File: src/rtl/imem_loader.sv
// UART frame loader for the instruction memory.
// Receives SYNC, length N, 4*N little-endian data bytes and an XOR checksum.
// Each completed word is written to imem, and the core is held in reset while
// a frame is in flight.
module imem_loader #(
    parameter int         MEM_WORDS = 14,
    parameter logic [7:0] SYNC_BYTE = 8'hA5
) (
    input  logic        CLK,
    input  logic        RST_N,
    input  logic        rx_valid,
    input  logic [7:0]  rx_data,
    input  logic [31:0] core_pc,
    output logic        imem_we,
    output logic [31:0] imem_a,
    output logic [31:0] imem_wd,
    output logic        core_rst_n,
    output logic        busy,
    output logic        done,
    output logic        err
);

    typedef enum logic [1:0] {IDLE, LEN, DATA, CSUM} state_t;

    localparam logic [7:0] MAX_N = 8'(MEM_WORDS);

    state_t      state_q, state_d;
    logic [7:0]  len_q, len_d;
    logic [7:0]  widx_q, widx_d;
    logic [1:0]  bcnt_q, bcnt_d;
    logic [7:0]  csum_q, csum_d;
    logic [23:0] asm_q, asm_d;
    logic [31:0] addr_q, addr_d;
    logic [31:0] wd_q, wd_d;
    logic        we_q, we_d;
    logic        done_q, done_d;
    logic        err_q, err_d;
    logic        crst_n_q, crst_n_d;

    // Next-state and registered-output logic; only strobed bytes advance the frame.
    always_comb begin
        state_d  = state_q;
        len_d    = len_q;
        widx_d   = widx_q;
        bcnt_d   = bcnt_q;
        csum_d   = csum_q;
        asm_d    = asm_q;
        addr_d   = addr_q;
        wd_d     = wd_q;
        we_d     = 1'b0;
        done_d   = 1'b0;
        err_d    = err_q;
        crst_n_d = crst_n_q;
        if (rx_valid) begin
            unique case (state_q)
                IDLE: begin
                    if (rx_data == SYNC_BYTE) begin
                        state_d  = LEN;
                        crst_n_d = 1'b0;
                        err_d    = 1'b0;
                        widx_d   = '0;
                        bcnt_d   = '0;
                        csum_d   = '0;
                        addr_d   = '0;
                    end
                end
                LEN: begin
                    if (rx_data != 8'd0 && rx_data <= MAX_N) begin
                        state_d = DATA;
                        len_d   = rx_data;
                    end else begin
                        // Bad length: abort, keep the core held until a good frame lands.
                        state_d = IDLE;
                        err_d   = 1'b1;
                    end
                end
                DATA: begin
                    csum_d = csum_q ^ rx_data;
                    bcnt_d = bcnt_q + 2'd1;
                    if (bcnt_q == 2'd3) begin
                        we_d   = 1'b1;
                        wd_d   = {rx_data, asm_q};
                        addr_d = {22'd0, widx_q, 2'b00};
                        widx_d = widx_q + 8'd1;
                        if (widx_q == len_q - 8'd1) state_d = CSUM;
                    end else begin
                        asm_d[8*bcnt_q +: 8] = rx_data;
                    end
                end
                CSUM: begin
                    state_d = IDLE;
                    if (rx_data == csum_q) begin
                        done_d   = 1'b1;
                        crst_n_d = 1'b1;
                    end else begin
                        err_d = 1'b1;
                    end
                end
                default: state_d = IDLE;
            endcase
        end
    end

    // State registers; reset aborts any frame in flight and releases the core.
    always_ff @(posedge CLK or negedge RST_N) begin
        if (!RST_N) begin
            state_q  <= IDLE;
            len_q    <= '0;
            widx_q   <= '0;
            bcnt_q   <= '0;
            csum_q   <= '0;
            asm_q    <= '0;
            addr_q   <= '0;
            wd_q     <= '0;
            we_q     <= 1'b0;
            done_q   <= 1'b0;
            err_q    <= 1'b0;
            crst_n_q <= 1'b1;
        end else begin
            state_q  <= state_d;
            len_q    <= len_d;
            widx_q   <= widx_d;
            bcnt_q   <= bcnt_d;
            csum_q   <= csum_d;
            asm_q    <= asm_d;
            addr_q   <= addr_d;
            wd_q     <= wd_d;
            we_q     <= we_d;
            done_q   <= done_d;
            err_q    <= err_d;
            crst_n_q <= crst_n_d;
        end
    end

    assign busy       = (state_q != IDLE);
    assign imem_we    = we_q;
    assign imem_wd    = wd_q;
    assign done       = done_q;
    assign err        = err_q;
    assign core_rst_n = crst_n_q;
    // The last write of a frame lands after the FSM is already heading back,
    // so the pending write also claims the address port.
    assign imem_a     = (busy || we_q) ? addr_q : core_pc;

endmodule

File: config.mk
export PLATFORM = asap7
export DESIGN_NAME = imem_loader
export DESIGN_NICKNAME = d
export VERILOG_FILES = /design/src/rtl/imem_loader.sv
export SDC_FILE = /design/constraint.sdc
export NUM_CORES = 1
export LEC_CHECK = 0
export BUFFER_PORTS_ARGS = -buffer_cell BUFx4_ASAP7_75t_R
export CAP_MARGIN = 20
export CORE_UTILIZATION = 50
export CORNER = BC
export CTS_CLUSTER_DIAMETER = 30
export DETAILED_ROUTE_END_ITERATION = 8
export PLACE_DENSITY_LB_ADDON = 0.05
export SLEW_MARGIN = 30
export SYNTH_ARGS = -nofsm -noshare
export SYNTH_HDL_FRONTEND = slang
export SYNTH_SLANG_ARGS = --single-unit
File: constraint.sdc
# times in ps, capacitances in fF
create_clock -name CLK -period 243 [get_ports CLK]
set_input_delay 36.45 -clock CLK [delete_from_list [all_inputs] [get_ports CLK]]
set_output_delay 36.45 -clock CLK [all_outputs]
set_load 5 [all_outputs]
File: asap7_excerpts/config.mk
# Excerpt of asap7/config.mk
# The design's config.mk overrides what is set with ?=.
export DONT_USE_CELLS          = *x1p*_ASAP7* *xp*_ASAP7*
export DONT_USE_CELLS          += SDF* ICG*
export IO_PLACER_H             ?= M4
export IO_PLACER_V             ?= M5
export MIN_ROUTING_LAYER       ?= M2
export MIN_CLK_ROUTING_LAYER   ?= M4
export MAX_ROUTING_LAYER       ?= M7
File: asap7_excerpts/tech.lef
# Excerpt of asap7/lef/asap7_tech_1x_201209.lef
LAYER M1
  TYPE ROUTING ;
  DIRECTION VERTICAL ;
  PITCH 0.036 ;
  WIDTH 0.018 ;
END M1
LAYER M2
  TYPE ROUTING ;
  DIRECTION HORIZONTAL ;
  WIDTH 0.018 ;
  PITCH 0.045 0.036 ;
END M2
LAYER M3
  TYPE ROUTING ;
  DIRECTION VERTICAL ;
  PITCH 0.036 ;
  WIDTH 0.018 ;
END M3
LAYER M4
  TYPE ROUTING ;
  DIRECTION HORIZONTAL ;
  PITCH 0.048 ;
  WIDTH 0.024 ;
END M4
LAYER M5
  TYPE ROUTING ;
  DIRECTION VERTICAL ;
  PITCH 0.048 ;
  WIDTH 0.024 ;
END M5
LAYER M6
  TYPE ROUTING ;
  DIRECTION HORIZONTAL ;
  PITCH 0.064 ;
  WIDTH 0.032 ;
END M6
LAYER M7
  TYPE ROUTING ;
  DIRECTION VERTICAL ;
  PITCH 0.064 ;
  WIDTH 0.032 ;
  TYPE ROUTING ;
  DIRECTION VERTICAL ;
END M7
# Excerpt of asap7/lef/asap7sc7p5t_28_R_1x_220121a.lef
SITE asap7sc7p5t
  CLASS CORE ;
  SIZE 0.054 BY 0.270 ;
END asap7sc7p5t
File: asap7_excerpts/setRC.tcl
# Excerpt of asap7/setRC.tcl
# kohm/um and fF/um, for estimates until the routed wires are extracted.
set_layer_rc -layer M2 -resistance 4.62311E-02 -capacitance 1.84542E-01
set_layer_rc -layer M3 -resistance 3.63251E-02 -capacitance 1.53955E-01
set_layer_rc -layer M4 -resistance 2.03083E-02 -capacitance 1.89434E-01
set_layer_rc -layer M5 -resistance 1.93005E-02 -capacitance 1.71593E-01
set_layer_rc -layer M6 -resistance 1.18619E-02 -capacitance 1.76146E-01
set_layer_rc -layer M7 -resistance 1.25311E-02 -capacitance 1.47030E-01
set_wire_rc -signal -resistance 3.23151E-02 -capacitance 1.73323E-01
set_wire_rc -clock -resistance 5.13971E-02 -capacitance 1.44549E-01
File: asap7_excerpts/cells.lib
/* An excerpt, not the whole library; the values are those that the flow read. It holds, for a
   selection of cell families, the type with the most instances after synthesis of run 1. Some cells
   of the worst setup path after layout of run 1 are included. Delay tables are given for some arcs
   of that path. Where several tables fit an arc's edges, the slowest sets its delay; tables that
   set no delay on this path are left out. The other tables are samples, cut to their first index
   points. All files have the units and conditions of the first. Everything else is left out. */
/* asap7/lib/NLDM/asap7sc7p5t_AO_RVT_FF_nldm_211120.lib.gz */
library (asap7sc7p5t_AO_RVT_FF_nldm_211120) {
  delay_model : table_lookup;
  capacitive_load_unit (1,ff);
  leakage_power_unit : "1pW";
  time_unit : "1ps";
  voltage_unit : "1V";
  nom_temperature : 0;
  nom_voltage : 0.77;
  operating_conditions (PVT_0P77V_0C) {
    process : 1;
    temperature : 0;
    voltage : 0.77;
  }
  lu_table_template (delay_template_7x7_x1) {
    variable_1 : input_net_transition;
    variable_2 : total_output_net_capacitance;
  }
  cell (AO21x1_ASAP7_75t_R) {
    area : 0.08748;
    pin (Y) {
      direction : output;
      function : "(A1 * A2) + (B)";
      timing () {
        related_pin : "B";
        timing_sense : positive_unate;
        timing_type : combinational;
        when : "(!A1 * A2)";
        cell_fall (delay_template_7x7_x1) {
          index_1 ("5, 10, 20, 40, 80, 160, 320");
          index_2 ("0.72, 1.44, 2.88, 5.76, 11.52, 23.04, 46.08");
          values ( \
            "14.9859, 17.1689, 20.9613, 27.8794, 41.2786, 67.9014, 121.083", \
            "16.1007, 18.2854, 22.0666, 28.9953, 42.4014, 69.0261, 122.209", \
            "18.1893, 20.3957, 24.1997, 31.1317, 44.5267, 71.1549, 124.335", \
            "21.4145, 23.7052, 27.5874, 34.5734, 48.0512, 74.688, 127.859", \
            "26.231, 28.6314, 32.6428, 39.769, 53.2913, 80.0352, 133.199", \
            "33.7709, 36.3984, 40.5847, 47.8101, 61.3779, 88.0961, 141.433", \
            "45.2899, 48.1824, 52.787, 60.49, 74.245, 101.124, 154.347" \
          );
        }
      }
    }
    pin (A1) {
      direction : input;
      capacitance : 0.620008;
    }
    pin (A2) {
      direction : input;
      capacitance : 0.634173;
    }
    pin (B) {
      direction : input;
      capacitance : 0.634463;
    }
  }
}
/* asap7/lib/NLDM/asap7sc7p5t_INVBUF_RVT_FF_nldm_220122.lib.gz */
library (asap7sc7p5t_INVBUF_RVT_FF_nldm_211120) {
  lu_table_template (delay_template_7x7_x1) {
    variable_1 : input_net_transition;
    variable_2 : total_output_net_capacitance;
  }
  cell (BUFx6f_ASAP7_75t_R) {
    area : 0.1458;
    pin (Y) {
      direction : output;
      function : "A";
      timing () {
        related_pin : "A";
        timing_sense : positive_unate;
        timing_type : combinational;
        cell_rise (delay_template_7x7_x1) {
          index_1 ("5, 10, 20, 40, 80, 160, 320");
          index_2 ("2.88, 5.76, 11.52, 23.04, 46.08, 92.16, 184.32");
          values ( \
            "11.1796, 12.8783, 15.8158, 21.211, 31.6714, 52.4367, 93.878", \
            "12.7552, 14.4453, 17.3573, 22.7503, 33.1754, 54.0266, 95.4381", \
            "15.2904, 17.0001, 19.9247, 25.3504, 35.7968, 56.5456, 97.9057", \
            "18.7636, 20.5212, 23.5191, 28.9429, 39.4394, 60.216, 101.649", \
            "23.2679, 25.1298, 28.2278, 33.6601, 44.03, 64.9119, 106.453", \
            "28.7549, 30.8306, 34.1025, 39.6278, 50.11, 70.8639, 112.367", \
            "34.8474, 37.2272, 40.9109, 46.8083, 57.3144, 77.7961, 119.399" \
          );
        }
      }
    }
    pin (A) {
      direction : input;
      capacitance : 1.33316;
    }
  }
  cell (INVx1_ASAP7_75t_R) {
    area : 0.04374;
    leakage_power () {
      value : 32.6162;
    }
    pin (Y) {
      direction : output;
      function : "!A";
    }
    pin (A) {
      direction : input;
      capacitance : 0.683716;
    }
  }
}
/* asap7/lib/NLDM/asap7sc7p5t_OA_RVT_FF_nldm_211120.lib.gz */
library (asap7sc7p5t_OA_RVT_FF_nldm_211120) {
  power_lut_template (power_template_7x7_x1) {
    variable_1 : input_transition_time;
    variable_2 : total_output_net_capacitance;
  }
  cell (OA21x2_ASAP7_75t_R) {
    area : 0.10206;
    leakage_power () {
      value : 118.393;
    }
    pin (Y) {
      direction : output;
      function : "(A1 * B) + (A2 * B)";
      internal_power () {
        related_pin : "B";
        when : "(!A1 * A2)";
        rise_power (power_template_7x7_x1) {
          index_1 ("5, 10, 20");
          index_2 ("1.44, 2.88");
          values ( \
            "0.2211, 0.231332", \
            "0.215092, 0.224645", \
            "0.210249, 0.217085" \
          );
        }
      }
    }
    pin (A1) {
      direction : input;
      capacitance : 0.618357;
    }
    pin (A2) {
      direction : input;
      capacitance : 0.64849;
    }
    pin (B) {
      direction : input;
      capacitance : 0.636321;
    }
  }
}
/* asap7/lib/NLDM/asap7sc7p5t_SIMPLE_RVT_FF_nldm_211120.lib.gz */
library (asap7sc7p5t_SIMPLE_RVT_FF_nldm_250407) {
  cell (NAND2x1_ASAP7_75t_R) {
    area : 0.08748;
    cell_leakage_power : 73.0228;
    leakage_power () {
      value : 73.0228;
    }
    pin (Y) {
      direction : output;
      function : "(!A) + (!B)";
    }
    pin (A) {
      direction : input;
      capacitance : 1.07898;
    }
    pin (B) {
      direction : input;
      capacitance : 1.08055;
    }
  }
}
/* asap7/lib/NLDM/asap7sc7p5t_SEQ_RVT_FF_nldm_220123.lib */
library (asap7sc7p5t_SEQ_RVT_FF_nldm_220123) {
  lu_table_template (delay_template_7x7) {
    variable_1 : input_net_transition;
    variable_2 : total_output_net_capacitance;
  }
  power_lut_template (passive_power_template_7x1) {
    variable_1 : input_transition_time;
  }
  cell (DFFASRHQNx1_ASAP7_75t_R) {
    area : 0.37908;
    leakage_power () {
      value : 190.671;
    }
    pin (QN) {
      direction : output;
      function : "IQN";
      timing () {
        related_pin : "CLK";
        timing_sense : non_unate;
        timing_type : rising_edge;
        cell_rise (delay_template_7x7) {
          index_1 ("5, 10, 20, 40, 80, 160, 320");
          index_2 ("0.72, 1.44, 2.88, 5.76, 11.52, 23.04, 46.08");
          values ( \
            "36.9439, 40.4758, 46.3054, 55.9834, 72.4464, 103.23, 163.707", \
            "38.459, 42.001, 47.8334, 57.5094, 74.0094, 104.727, 165.441", \
            "41.1668, 44.7092, 50.5411, 60.2201, 76.7139, 107.432, 168.159", \
            "45.1073, 48.6359, 54.4694, 64.1477, 80.6348, 111.372, 172.001", \
            "50.24, 53.786, 59.6159, 69.2883, 85.7843, 116.456, 177.253", \
            "56.9003, 60.432, 66.263, 75.9417, 92.3965, 123.158, 183.723", \
            "64.9872, 68.507, 74.3301, 83.9773, 100.474, 131.281, 191.669" \
          );
        }
      }
    }
    pin (CLK) {
      direction : input;
      capacitance : 0.503152;
      internal_power () {
        when : "(!D * !RESETN * !SETN * !QN)";
        rise_power (passive_power_template_7x1) {
          index_1 ("5, 10, 20");
          values ( \
            "0.3345, 0.32966, 0.324972" \
          );
        }
      }
    }
    pin (D) {
      direction : input;
      capacitance : 0.623429;
    }
    pin (RESETN) {
      direction : input;
      capacitance : 0.802909;
    }
    pin (SETN) {
      direction : input;
      capacitance : 1.16446;
    }
    ff (IQN,IQNN) {
      clear : "!SETN";
      clocked_on : "CLK";
      next_state : "!D";
      preset : "!RESETN";
    }
  }
}
After elaboration in Yosys (flattened, before gate mapping). Index checks and enable logic that the tools add are counted.

Add/sub/neg operators: 4. Magnitude comparators: 1. Equal/unequal tests: 13. Shifts and indexed selects: 2. Mux-type cells: 28. Bitwise gates (word level): 2. Reduce and logical (&&, ||, !) cells: 16.

Operator list (count): $mux 32 (3); $pmux 32 s2 (1); $neg 5->34 (1); $shift 8x34->24 const A (1); $shiftx 8x34->24 (1); $pmux 8 s2 (2); $bwmux 24 (1); $eq 8x8->1 (2); $mux 8 (2); $ne 2x2->1 const B (6); $reduce_and 3->1 (4); $reduce_and 4->1 (3); $mux 1 (10); $mux 2 (5); $add 8x1->8 const B (1); $eq 8x8->1 const B (1); $le 8x4->1 const B (1); $pmux 2 s4 (1); $reduce_bool 8->1 (1); $sub 8x1->8 const B (1); $xor 8x8->8 (1); $eq 2x2->1 const B (3); $reduce_bool 2->1 (3); $reduce_and 5->1 (1); 10 further kinds (10).

Bits in registers: 120. Input bits: 43. Output and inout bits: 69. Word-level logic and storage cells: 78.

Longest topological paths before layout. Gate-level depths: netlist of run 1.

Depth after elaboration: 5. Depth in mapped cells: 10.

Worst setup path after synthesis of run 1. Ideal clock, no wire load.

Kind: flip-flop to flip-flop. Start: register state_q[1]. End: register asm_q[15]. Arrival time: 182.9 ps. Data required time: 228.3 ps. Setup slack: 45.4 ps. Stages on the path, launching flop included: 8. Path buffers: 3. Cells stage by stage: DFFASRHQNx1 > OR3x2 > BUFx6f > OR3x1 > BUFx6f > BUFx6f > NAND2x1 > OA21x2.

Word-level cells in the longest chain between the ends: 2.

Ends and longest elaborated chain: from (decl) (RTL line 27) `state_t state_q, state_d;`; from (signal assigned) (RTL line 120) `state_q <= state_d;`; $eq 2x2->1 (RTL line 55) `unique case (state_q)`; $reduce_and 3->1 (no line); to (signal assigned) (RTL line 125) `asm_q <= asm_d;`; to (decl) (RTL line 32) `logic [23:0] asm_q, asm_d;`.

Every way passes these cells. A chain may end at the register's enable or synchronous reset.

Worst setup path in the final report of run 1.
Start: register state_q[0]. End: output port imem_a[6].

Word-level cells in the longest chain between the ends: 3.

Ends and longest elaborated chain: $reduce_bool 2->1 (RTL line 135) `assign busy = (state_q != IDLE);`; $logic_or 1x1->1 (RTL line 143) `assign imem_a = (busy || we_q) ? addr_q : core_pc;`; $mux 32 (RTL line 143); to (decl) (RTL line 15) `output logic [31:0] imem_a,`.

Every way passes these cells.

Cells and area after synthesis of run 1, for the excerpt's cell types.
Instances and area: DFFASRHQNx1 (count 96, total area 36.392 sq um); OA21x2 (count 66, total area 6.736 sq um); NAND2x1 (count 66, total area 5.774 sq um); INVx1 (count 53, total area 2.318 sq um); AO21x1 (count 22, total area 1.925 sq um); BUFx6f (count 9, total area 1.312 sq um); types not in the excerpt (28) (count 173, total area 18.998 sq um); total (count 485, total area 73.454 sq um).

Cell delays on the worst setup path of the routed design of run 1. With extracted wires. A load is pins plus wire; the timer also models wire resistance, so a delay can differ from the table's value at that load.

Kind: flip-flop to output port. Clock arrival at the launching flip-flop: 48.5 ps.

Arcs: DFFASRHQNx1 (timing arc CLK to QN, edges rise to rise, input wire delay 0.0 ps, slew at the input 19.8 ps, output load 3.58 fF, cell delay 52.6 ps, arrival at the output 101.1 ps); AND3x4 (timing arc A to Y, edges rise to rise, input wire delay 0.7 ps, slew at the input 32.3 ps, output load 4.34 fF, cell delay 26.9 ps, arrival at the output 128.7 ps); BUFx6f (timing arc A to Y, edges rise to rise, input wire delay 0.4 ps, slew at the input 13.3 ps, output load 14.50 fF, cell delay 17.8 ps, arrival at the output 146.9 ps); NOR2x1 (timing arc B to Y, edges rise to fall, input wire delay 3.3 ps, slew at the input 22.0 ps, output load 0.75 fF, cell delay 9.1 ps, arrival at the output 159.3 ps); AO21x1 (timing arc B to Y, edges fall to fall, input wire delay 0.1 ps, slew at the input 12.5 ps, output load 0.70 fF, cell delay 16.5 ps, arrival at the output 175.9 ps); BUFx4 (timing arc A to Y, edges fall to fall, input wire delay 0.1 ps, slew at the input 7.2 ps, output load 5.20 fF, cell delay 21.4 ps, arrival at the output 197.3 ps).

Arrival time: 198.0 ps. Data required time: 206.6 ps. Setup slack: 8.6 ps.

==> results of run 1 <==
-- metal layers --
metal	up-vias	track usage	routed length (um)
M7	-	0	0
M6	0	0	0
M5	0	0.0359	89
M4	99	0.0285	122
M3	300	0.184	703
M2	2760	0.190	489
M1	1870	-	-
-- what timing repair did --
action / in CTS / in global routing
resized for setup: 2 / 0
setup buffers: 2 / 1
hold buffers: 0 / 1
setup endpoints to repair: 24 / 5
pin swaps: 0 / 1
hold endpoints to repair: 0 / 2
-- kinds of logic after synthesis --
family	Yosys count	share of synthesized area
compound gates	114	0.169
xor+xnor	21	0.0459
buf+inv	89	0.0877
flops	96	0.495
other cells	1	0.000595
simple gates	164	0.201
-- final timing paths --
path                              endpoint  cells past startpoint  slack (ps)
min in group CLK                 csum_q[6]                      3          11
worst max register to register   asm_q[21]                      8          12
worst min register to register   addr_q[2]                      1          40
max in group asynchronous        addr_q[2]                      3         149
worst max-delay path             imem_a[6]                      5           9
worst min-delay path            imem_wd[1]                      2           7
-- synthesized netlist by cell type (all sizes together) --
| cell type | number |
|---|---|
| AO21 | 22 |
| TIEHI | 1 |
| XNOR2 | 20 |
| INV | 55 |
| OR3 | 8 |
| AND2 | 46 |
| NOR3 | 1 |
| AOI21 | 3 |
| BUF | 34 |
| OAI22 | 16 |
| AND4 | 7 |
| NAND2 | 66 |
| OA211 | 2 |
| XOR2 | 1 |
| OA22 | 1 |
| OR5 | 1 |
| OAI21 | 1 |
| OR4 | 4 |
| AO31 | 1 |
| DFFASRHQN | 96 |
| AND3 | 10 |
| AND5 | 3 |
| OA221 | 1 |
| NAND3 | 1 |
| OA21 | 66 |
| AO32 | 1 |
| NOR2 | 17 |
-- sequential cells by signal (all words and copies together), names as in the netlist --
| register | flops |
|---|---|
| addr_q | 8 |
| asm_q | 24 |
| bcnt_q | 2 |
| core_rst_n | 1 |
| csum_q | 8 |
| done | 1 |
| err | 1 |
| imem_wd | 32 |
| imem_we | 1 |
| len_q | 8 |
| state_q | 2 |
| widx_q | 8 |
-- layout by cell type (no fill, tap or decap), drive strengths merged, types with 2 or more instances in the layout --
| cell type | netlist | final |
|---|---|---|
| AND2 | 46 | 46 |
| AND3 | 10 | 10 |
| AND4 | 7 | 7 |
| AND5 | 3 | 3 |
| AO21 | 22 | 22 |
| AOI21 | 3 | 3 |
| BUF | 34 | 145 |
| DFFASRHQN | 96 | 96 |
| INV | 55 | 56 |
| NAND2 | 66 | 66 |
| NOR2 | 17 | 17 |
| OA21 | 66 | 66 |
| OA211 | 2 | 2 |
| OAI22 | 16 | 16 |
| OR3 | 8 | 8 |
| OR4 | 4 | 4 |
| TIEHI | 1 | 96 |
| XNOR2 | 20 | 20 |
-- final cells by class --
type                    instances  area [um2]
tie cells                      96        4.20
clock inverters                 2       0.394
flip-flops and latches         96        36.4
clock buffers                  14        1.87
well taps                      88        2.57
multi-input cells             299        30.7
repair buffers                131        13.2
inverters                      55        2.46
fillers                       761        51.2
-- worst max-delay path, cell delays in order (launching register included) --
cell	delay, ps
DFFASRHQNx1_ASAP7_75t_R	53
AND3x4_ASAP7_75t_R	27
BUFx6f_ASAP7_75t_R	18
NOR2x1_ASAP7_75t_R	9
AO21x1_ASAP7_75t_R	17
BUFx4_ASAP7_75t_R	21
-- through the flow --
stage                     setup slack (ps)  area [um2]   util
final                                 8.56        91.8  0.642
after global routing                  1.20        91.8  0.642
after CTS                             3.74        91.6  0.641
after detailed placement              23.4        89.1  0.623
after global placement                27.5        89.1  0.623
after floorplan                       45.4        77.6      -
-- where the power goes --
| part | switching [uW] | total (uW) | internal, uW |
|---|---|---|---|
| Clock | 199 | 401 | 201 |
| Sequential | 185 | 1080 | 894 |
| Combinational | 702 | 1430 | 728 |
| Total | 1090 | 2910 | 1820 |
==> results.json, run 1 <==
{
  "dp_cells": 761,
  "cts-htree-levels": 3,
  "power.leakage_uw": 0.0498,
  "outcome": "complete, no violations",
  "place.gp.congestion": 0.565,
  "area_growth_syn_to_layout_pct": 25.0,
  "dieArea_um2": 199,
  "stdcell_count": 781,
  "min_period_ps": 234,
  "final.period_utilization": 0.965,
  "synth_seq_area_share": 0.495,
  "number_of_nets_at_the_end_of_the_flow": 731,
  "grt_use_total": 0.0895,
  "route.detailed.drc": 0,
  "num_vias": 5029,
  "synth_warnings": 1,
  "slew_headroom": 0.575,
  "grt_overflow": 0,
  "final_antenna_net_count": 0,
  "die_x_um": 14.1,
  "timing.critical_path.from_type": "flop",
  "finalHoldWorstSlack_ps": 6.57,
  "maxCapViolations": 0,
  "placeableCoreArea_um2": 143,
  "tritoncts_buffers": 9,
  "synth_largest_type_area_fraction": 0.495,
  "post_synth.cell_area_avg_um2": 0.151,
  "syn-instance-count": 485,
  "fmaxAchievable_mhz": 4270,
  "final.setup.tns_ps": 0,
  "end_kind": "output pin",
  "maxSlewViolCount": 0,
  "clock_sink_count": 96,
  "synth_top_cell_by_area": "DFFASRHQNx1_ASAP7_75t_R",
  "crit-reg2reg-launch": "state_q[0]",
  "clock_tree_from_tritoncts": "done",
  "clock_tree.root_cell": "BUFx4_ASAP7_75t_R",
  "synth_area_leaders": "DFFASRHQNx1_ASAP7_75t_R, OA21x2_ASAP7_75t_R, NAND2x1_ASAP7_75t_R",
  "place_hpwl_um": 1030,
  "number_of_global_route_vias_before_repair": 4766,
  "wire_length_of_the_first_global_routing_pass_um": 2270,
  "crit_arrival_ps": 198,
  "worst_setup_path_startpoint": "state_q[0]",
  "std_cell_rows": 44,
  "finalSetupViolCount": 0,
  "clkTransAtPathRegs_ps": 20,
  "worst_clock_skew_ps": 3.43,
  "power.density_nw_per_um2": 31700,
  "ys_seq_elements": 96,
  "worstHoldPathType": "in2async",
  "clock_tree.buffer_depth": 2,
  "io_buffer_count": 111,
  "routed_via_density": 6.44,
  "clk-insertion-delay-late_ps": 49,
  "maximum_number_of_pins_on_one_net_before_global_route_repair": 58,
  "num_antenna_cells": 0,
  "post-layout-total-power_uw": 2910,
  "synth_cell_types": 34,
  "final_routed_wirelength_um": 1410,
  "timing.critical_path.fanout_max": 17,
  "rsz0062_at_grt": "false",
  "timing_worst_slew_pin_value_ps": 136,
  "dr.pass1.iters": 4,
  "die-height_um": 14.1,
  "post_route_cells_drive_above_1_share": 0.417,
  "detail_route.iter0.violations": 88,
  "floorplan.initialDensity": 0.513,
  "design.portCount": 112,
  "mappedNetlistArea_um2": 73.5,
  "worst-endpoint-required_ps": 207,
  "finalHoldViolCount": 0,
  "crit_type": "reg2out",
  "ir_worst_vdd_uv": 6630,
  "drt-wirelength-per-cell_um": 1.80
}
No activity file was read; power rests on OpenSTA's default activity.
==> inputs of run 2 (changes only) <==
Settings changed: CORE_MARGIN set to 1, REMOVE_ABC_BUFFERS set to 1.
==> run 2 against run 1 <==
Effect of this change: cell area down 0.51%; sequential share of layout area increased by 0.20 points; routed wire length decreased by 0.71%; clock power shrank 11%; via count decreased by 1.9%; fmax is 0.56% higher; flip-flop and latch count unchanged; worst hold slack got worse by 3.0 ps; critical path depth is the same; largest cell class unchanged; largest power group unchanged; highest routed layer unchanged.
==> results.json, run 2 (synthesized netlist as in run 1, its figures left out) <==
{
  "outcome": "complete, no violations",
  "timing.critical_path.from_type": "flop",
  "min_period_ps": 233,
  "worstHoldPathType": "in2async",
  "final_antenna_net_count": 0,
  "cts-htree-levels": 3,
  "number_of_global_route_vias_before_repair": 4560,
  "design.portCount": 112,
  "timing.final.ws_setup_ps": 9.86,
  "worst_clock_skew_ps": 3.64,
  "num_antenna_cells": 0,
  "slew_headroom": 0.522,
  "total_area_of_multi_input_combinational_cells_um2": 30.7,
  "number_of_nets_at_the_end_of_the_flow": 731,
  "power.density_nw_per_um2": 31400,
  "clock_tree.root_cell": "BUFx4_ASAP7_75t_R",
  "dieArea_um2": 199,
  "finalSetupViolCount": 0,
  "ir_worst_vdd_uv": 6950,
  "m4_length_um": 112,
  "cpPeakStageDelay_ps": 49,
  "destination_of_the_critical_timing_path": "imem_a[9]",
  "placement.setup.worst_slack_ps": 25.1,
  "post-layout-total-power_uw": 2870,
  "routed_via_density": 6.33,
  "clkTransAtPathRegs_ps": 21,
  "sequential_cell_area_um2": 36.4,
  "maxSlewViolCount": 0,
  "placeableCoreArea_um2": 143,
  "dr.pass1.iters": 2,
  "fmaxAchievable_mhz": 4290,
  "drt-wirelength-per-cell_um": 1.79,
  "crit_type": "reg2out",
  "clk-insertion-delay-late_ps": 49,
  "r2r_setup_slack_ps": 21,
  "finalHoldWorstSlack_ps": 3.60,
  "final.period_utilization": 0.959,
  "detail_route.iter0.violations": 100,
  "timing_worst_slew_pin_value_ps": 153,
  "worst-endpoint-required_ps": 207,
  "maxCapViolations": 0,
  "route.detailed.drc": 0,
  "floorplan.initialDensity": 0.513,
  "clock_tree_from_tritoncts": "done",
  "critPathSlowestCell": "DFFASRHQNx1_ASAP7_75t_R",
  "num_vias": 4933,
  "std_cell_rows": 44,
  "regToRegEndpoint": "asm_q[19]",
  "wirelength_m2_um": 542,
  "power.leakage_uw": 0.0497,
  "crit_arrival_ps": 197,
  "wire_length_of_the_first_global_routing_pass_um": 2230,
  "clock_sink_count": 96,
  "maximum_number_of_pins_on_one_net_before_global_route_repair": 61,
  "layout_commonest_cell": "BUFx4_ASAP7_75t_R",
  "filler_cell_count": 793,
  "m3WireLength_um": 665,
  "largest_register_ff_count": 32,
  "timing.critical_path.fanout_max": 31,
  "reg2reg_path_depth": 8,
  "area_growth_syn_to_layout_pct": 24.4,
  "clock_tree.buffer_depth": 2,
  "die-height_um": 14.1,
  "worst_setup_path_startpoint": "state_q[0]",
  "crit-reg2reg-launch": "state_q[0]",
  "tritoncts_buffers": 9,
  "place.gp.congestion": 0.547,
  "end_kind": "output pin",
  "final_routed_wirelength_um": 1400,
  "grt_overflow": 0,
  "finalHoldViolCount": 0,
  "most-common-layout-cells": "BUFx4_ASAP7_75t_R, DFFASRHQNx1_ASAP7_75t_R, TIEHIx1_ASAP7_75t_R, NAND2x1_ASAP7_75t_R, OA21x2_ASAP7_75t_R",
  "die_x_um": 14.1,
  "rsz0062_at_grt": "false",
  "io_buffer_count": 111,
  "grt_use_total": 0.0876,
  "timing.critical_path.cells": "AND3x4 -> BUFx12f -> NOR2x1 -> AO21x1 -> BUFx4",
  "place_hpwl_um": 1030,
  "post_route_cells_drive_above_1_share": 0.415
}
==> run 2: worst min-delay path by stage <==
stage | startpoint | to | slack (ps)
2_1_floorplan | RST_N | core_rst_n | 11
3_3_place_gp | addr_q[2] | addr_q[2] | 40
3_5_place_dp | addr_q[4] | addr_q[4] | 41
4_1_cts | RST_N | imem_wd[4] | 2
5_1_grt | rx_data[5] | asm_q[13] | 9
6_report | RST_N | imem_wd[4] | 4
==> run 2: cell type report <==
class                           count  area share
Clock buffer                       11      0.0152
Clock inverter                      3     0.00319
Inverter                           55      0.0270
Multi-Input combinational cell    299       0.336
Sequential cell                    96       0.398
Tap cell                           88      0.0281
Tie cell                           96      0.0460
Timing Repair Buffer              131       0.146
==> run 2: power breakdown <==
part | internal [uW] | switching, uW | leakage (uW)
Sequential | 894 | 180 | 0.0113
Combinational | 734 | 705 | 0.0371
Clock | 154 | 202 | 0.00137
Total | 1780 | 1090 | 0.0497
==> run 2: per-layer routing <==
layer / global-route usage / vias to the layer above / share of wire
M7: 0 / - / 0
M6: 0 / 0 / 0
M5: 0.0321 / 0 / 0.054
M4: 0.0247 / 80 / 0.080
M3: 0.168 / 252 / 0.48
M2: 0.207 / 2733 / 0.39
M1: - / 1868 / -
==> run 2: what timing repair did <==
item                                   CTS  global route
endpoints found under the hold margin    0             1
setup endpoints to repair               32            10
setup buffers                            2             0
resized for setup                        1             2
hold buffers                             0             1
pin swaps                                0             0
==> run 2: stage by stage <==
step / util / instance area, um2 / setup TNS, ps / std cells
after floorplan: - / 73.6 / -1749 / 546
after global placement: 0.623 / 89.2 / 0 / 762
after detailed placement: 0.623 / 89.2 / 0 / 762
after CTS: 0.636 / 91.1 / 0 / 778
after global routing: 0.639 / 91.3 / 0 / 779
final: 0.639 / 91.3 / 0 / 779
==> run 2: critical path: cells and delay by family (launching register included) <==
kind | cells | cell delay (ps)
AOI/OAI and AO/OA | 1 | 16
buffers and inverters | 2 | 40
and+or+nand+nor | 2 | 37
DFF | 1 | 49
==> inputs of run 3 (changes only) <==
Settings changed: CORE_UTILIZATION 50 to 56, SETUP_SLACK_MARGIN set to 50.0.
==> run 3 against run 2 <==
Effect of this change: critical path type unchanged; power increased by 11%; non-clock buffer count increased by 51; final cell count increased by 6.7%; clock power decreased by 7.9%.
==> results.json, run 3 (synthesized netlist as in run 1, its figures left out) <==
{
  "placeableCoreArea_um2": 129,
  "finalHoldWorstSlack_ps": 12.4,
  "design.portCount": 112,
  "final_antenna_net_count": 0,
  "crit_type": "reg2out",
  "detail_route.iter0.violations": 65,
  "clkTransAtPathRegs_ps": 21,
  "drt-wirelength-per-cell_um": 1.90,
  "power.share.clock": 0.103,
  "portion_of_total_power_attributed_to_combinational_logic": 0.555,
  "hold_depth": 2,
  "post_dp_cell_area_um2": 89.0,
  "fin_area_um2": 103,
  "wire_length_of_the_first_global_routing_pass_um": 2360,
  "clock_tree.buffer_depth": 2,
  "postLayoutCoreUtil": 0.794,
  "finalHoldViolCount": 0,
  "dr.pass1.iters": 2,
  "most-common-layout-cells": "BUFx4_ASAP7_75t_R, DFFASRHQNx1_ASAP7_75t_R, TIEHIx1_ASAP7_75t_R, OA21x2_ASAP7_75t_R, INVx1_ASAP7_75t_R",
  "area_growth_syn_to_layout_pct": 39.7,
  "route.detailed.drc": 0,
  "place.gp.congestion": 0.545,
  "grt_overflow": 0,
  "maximum_number_of_pins_on_one_net_before_global_route_repair": 48,
  "regToRegEndpoint": "imem_wd[5]",
  "dieArea_um2": 181,
  "timing_worst_slew_pin_value_ps": 92.0,
  "die-height_um": 13.5,
  "m4_length_um": 156,
  "maxCapViolations": 0,
  "final_routed_wirelength_um": 1580,
  "crit-reg2reg-launch": "state_q[0]",
  "internal_power_uw": 1970,
  "fmaxAchievable_mhz": 4360,
  "switching_share": 0.383,
  "hold_end": "asm_q[13]",
  "std_cell_rows": 42,
  "clock_tree_from_tritoncts": "done",
  "power.density_nw_per_um2": 31200,
  "layout_commonest_cell": "BUFx4_ASAP7_75t_R",
  "power.net_switching_uw": 1220,
  "end_kind": "output pin",
  "maxSlewViolCount": 0,
  "clk-insertion-delay-late_ps": 49,
  "stdcell_count": 831,
  "dp_cells": 757,
  "reg2reg_path_depth": 9,
  "final.period_utilization": 0.944,
  "wirelength_m2_um": 550,
  "die_x_um": 13.5,
  "clock_sink_count": 96,
  "slew_headroom": 0.713,
  "rsz0062_at_grt": "true",
  "post_route_cells_drive_above_1_share": 0.505,
  "floorplan.initialDensity": 0.568,
  "largest_register_ff_count": 32,
  "seqPwrFrac": 0.342,
  "num_vias": 5373,
  "grt_use_total": 0.102,
  "number_of_nets_at_the_end_of_the_flow": 786,
  "io_buffer_count": 111,
  "r2r_setup_slack_ps": 21,
  "crit_arrival_ps": 193,
  "tritoncts_buffers": 9,
  "timing.critical_path.fanout_max": 6,
  "min_period_ps": 229,
  "num_antenna_cells": 0,
  "routed_via_density": 6.47,
  "outcome": "complete, no violations",
  "place_hpwl_um": 998,
  "number_of_global_route_vias_before_repair": 4823,
  "clock_tree.root_cell": "BUFx4_ASAP7_75t_R",
  "min-delay-start": "rx_data[5]",
  "worstHoldPathType": "in2reg",
  "power.leakage_uw": 0.0653,
  "timing.critical_path.from_type": "flop",
  "ir_worst_vdd_uv": 8320,
  "m3WireLength_um": 804,
  "final.setup.tns_ps": 0,
  "worst_clock_skew_ps": 3.36,
  "worst-endpoint-required_ps": 207,
  "cts-htree-levels": 3,
  "finalSetupViolCount": 0
}
[run 3: cell count changes in the layout (fill, tap and decap cells not counted), sizes merged]
cell,delta
INV,+4
BUF,+51
CKINVDC,+1
[run 3: layer usage]
layer,up-vias,part of all wire,track usage
M7,-,0,0
M5,0,0.042,0.0355
M6,0,0,0
M2,2951,0.35,0.233
M4,79,0.099,0.0282
M1,1979,-,-
M3,364,0.51,0.207
[run 3: worst max path at each step]
stage	startpoint	end	slack, ps
after global routing	imem_we	imem_a[2]	8
after detailed placement	rx_valid	asm_q[8]	25
final	imem_we	imem_a[2]	14
after CTS	imem_we	imem_a[3]	15
after global placement	rx_valid	imem_wd[21]	28
after floorplan	state_q[0]	imem_wd[24]	-61
[run 3: cell type report]
type / count / area [um2]
Sequential cell: 96 / 36.4
Multi-Input combinational cell: 299 / 33.7
Fill cell: 629 / 26.6
Timing Repair Buffer: 182 / 21.2
Tie cell: 96 / 4.20
Inverter: 55 / 2.51
Tap cell: 84 / 2.45
Clock buffer: 11 / 1.17
Clock inverter: 4 / 0.554
Timing Repair inverter: 4 / 0.510
[run 3: power by group through the flow]
stage	clock, uW	sequential [uW]	combinational, uW
after floorplan	0	1080	1020
after global placement	0	1090	1410
after detailed placement	0	1090	1430
after CTS	327	1070	1600
after global routing	345	1110	1830
final	328	1090	1780
[run 3: worst max-delay path, cell delays in order, from the launching register on]
cell	delay, ps
DFFASRHQNx1_ASAP7_75t_R	51
AND3x4_ASAP7_75t_R	29
BUFx3_ASAP7_75t_R	16
NOR2x1_ASAP7_75t_R	7
AO21x1_ASAP7_75t_R	17
BUFx4_ASAP7_75t_R	21
[run 3: what timing repair did]
action                                  in CTS  in global routing
endpoints found under the hold margin        0                  6
endpoints found under the setup margin      95                121
pin swaps                                   13                 15
resized for setup                           98                 75
hold buffers                                 0                  1
setup buffers                               26                 16
gates cloned                                 9                  7
[run 3: stage by stage]
| stage | worst slack, ps | power (uW) |
|---|---|---|
| final | 13.6 | 3200 |
| after detailed placement | 24.8 | 2520 |
| after global routing | 8.47 | 3280 |
| after global placement | 27.7 | 2500 |
| after floorplan | -61.2 | 2110 |
| after CTS | 14.7 | 3000 |
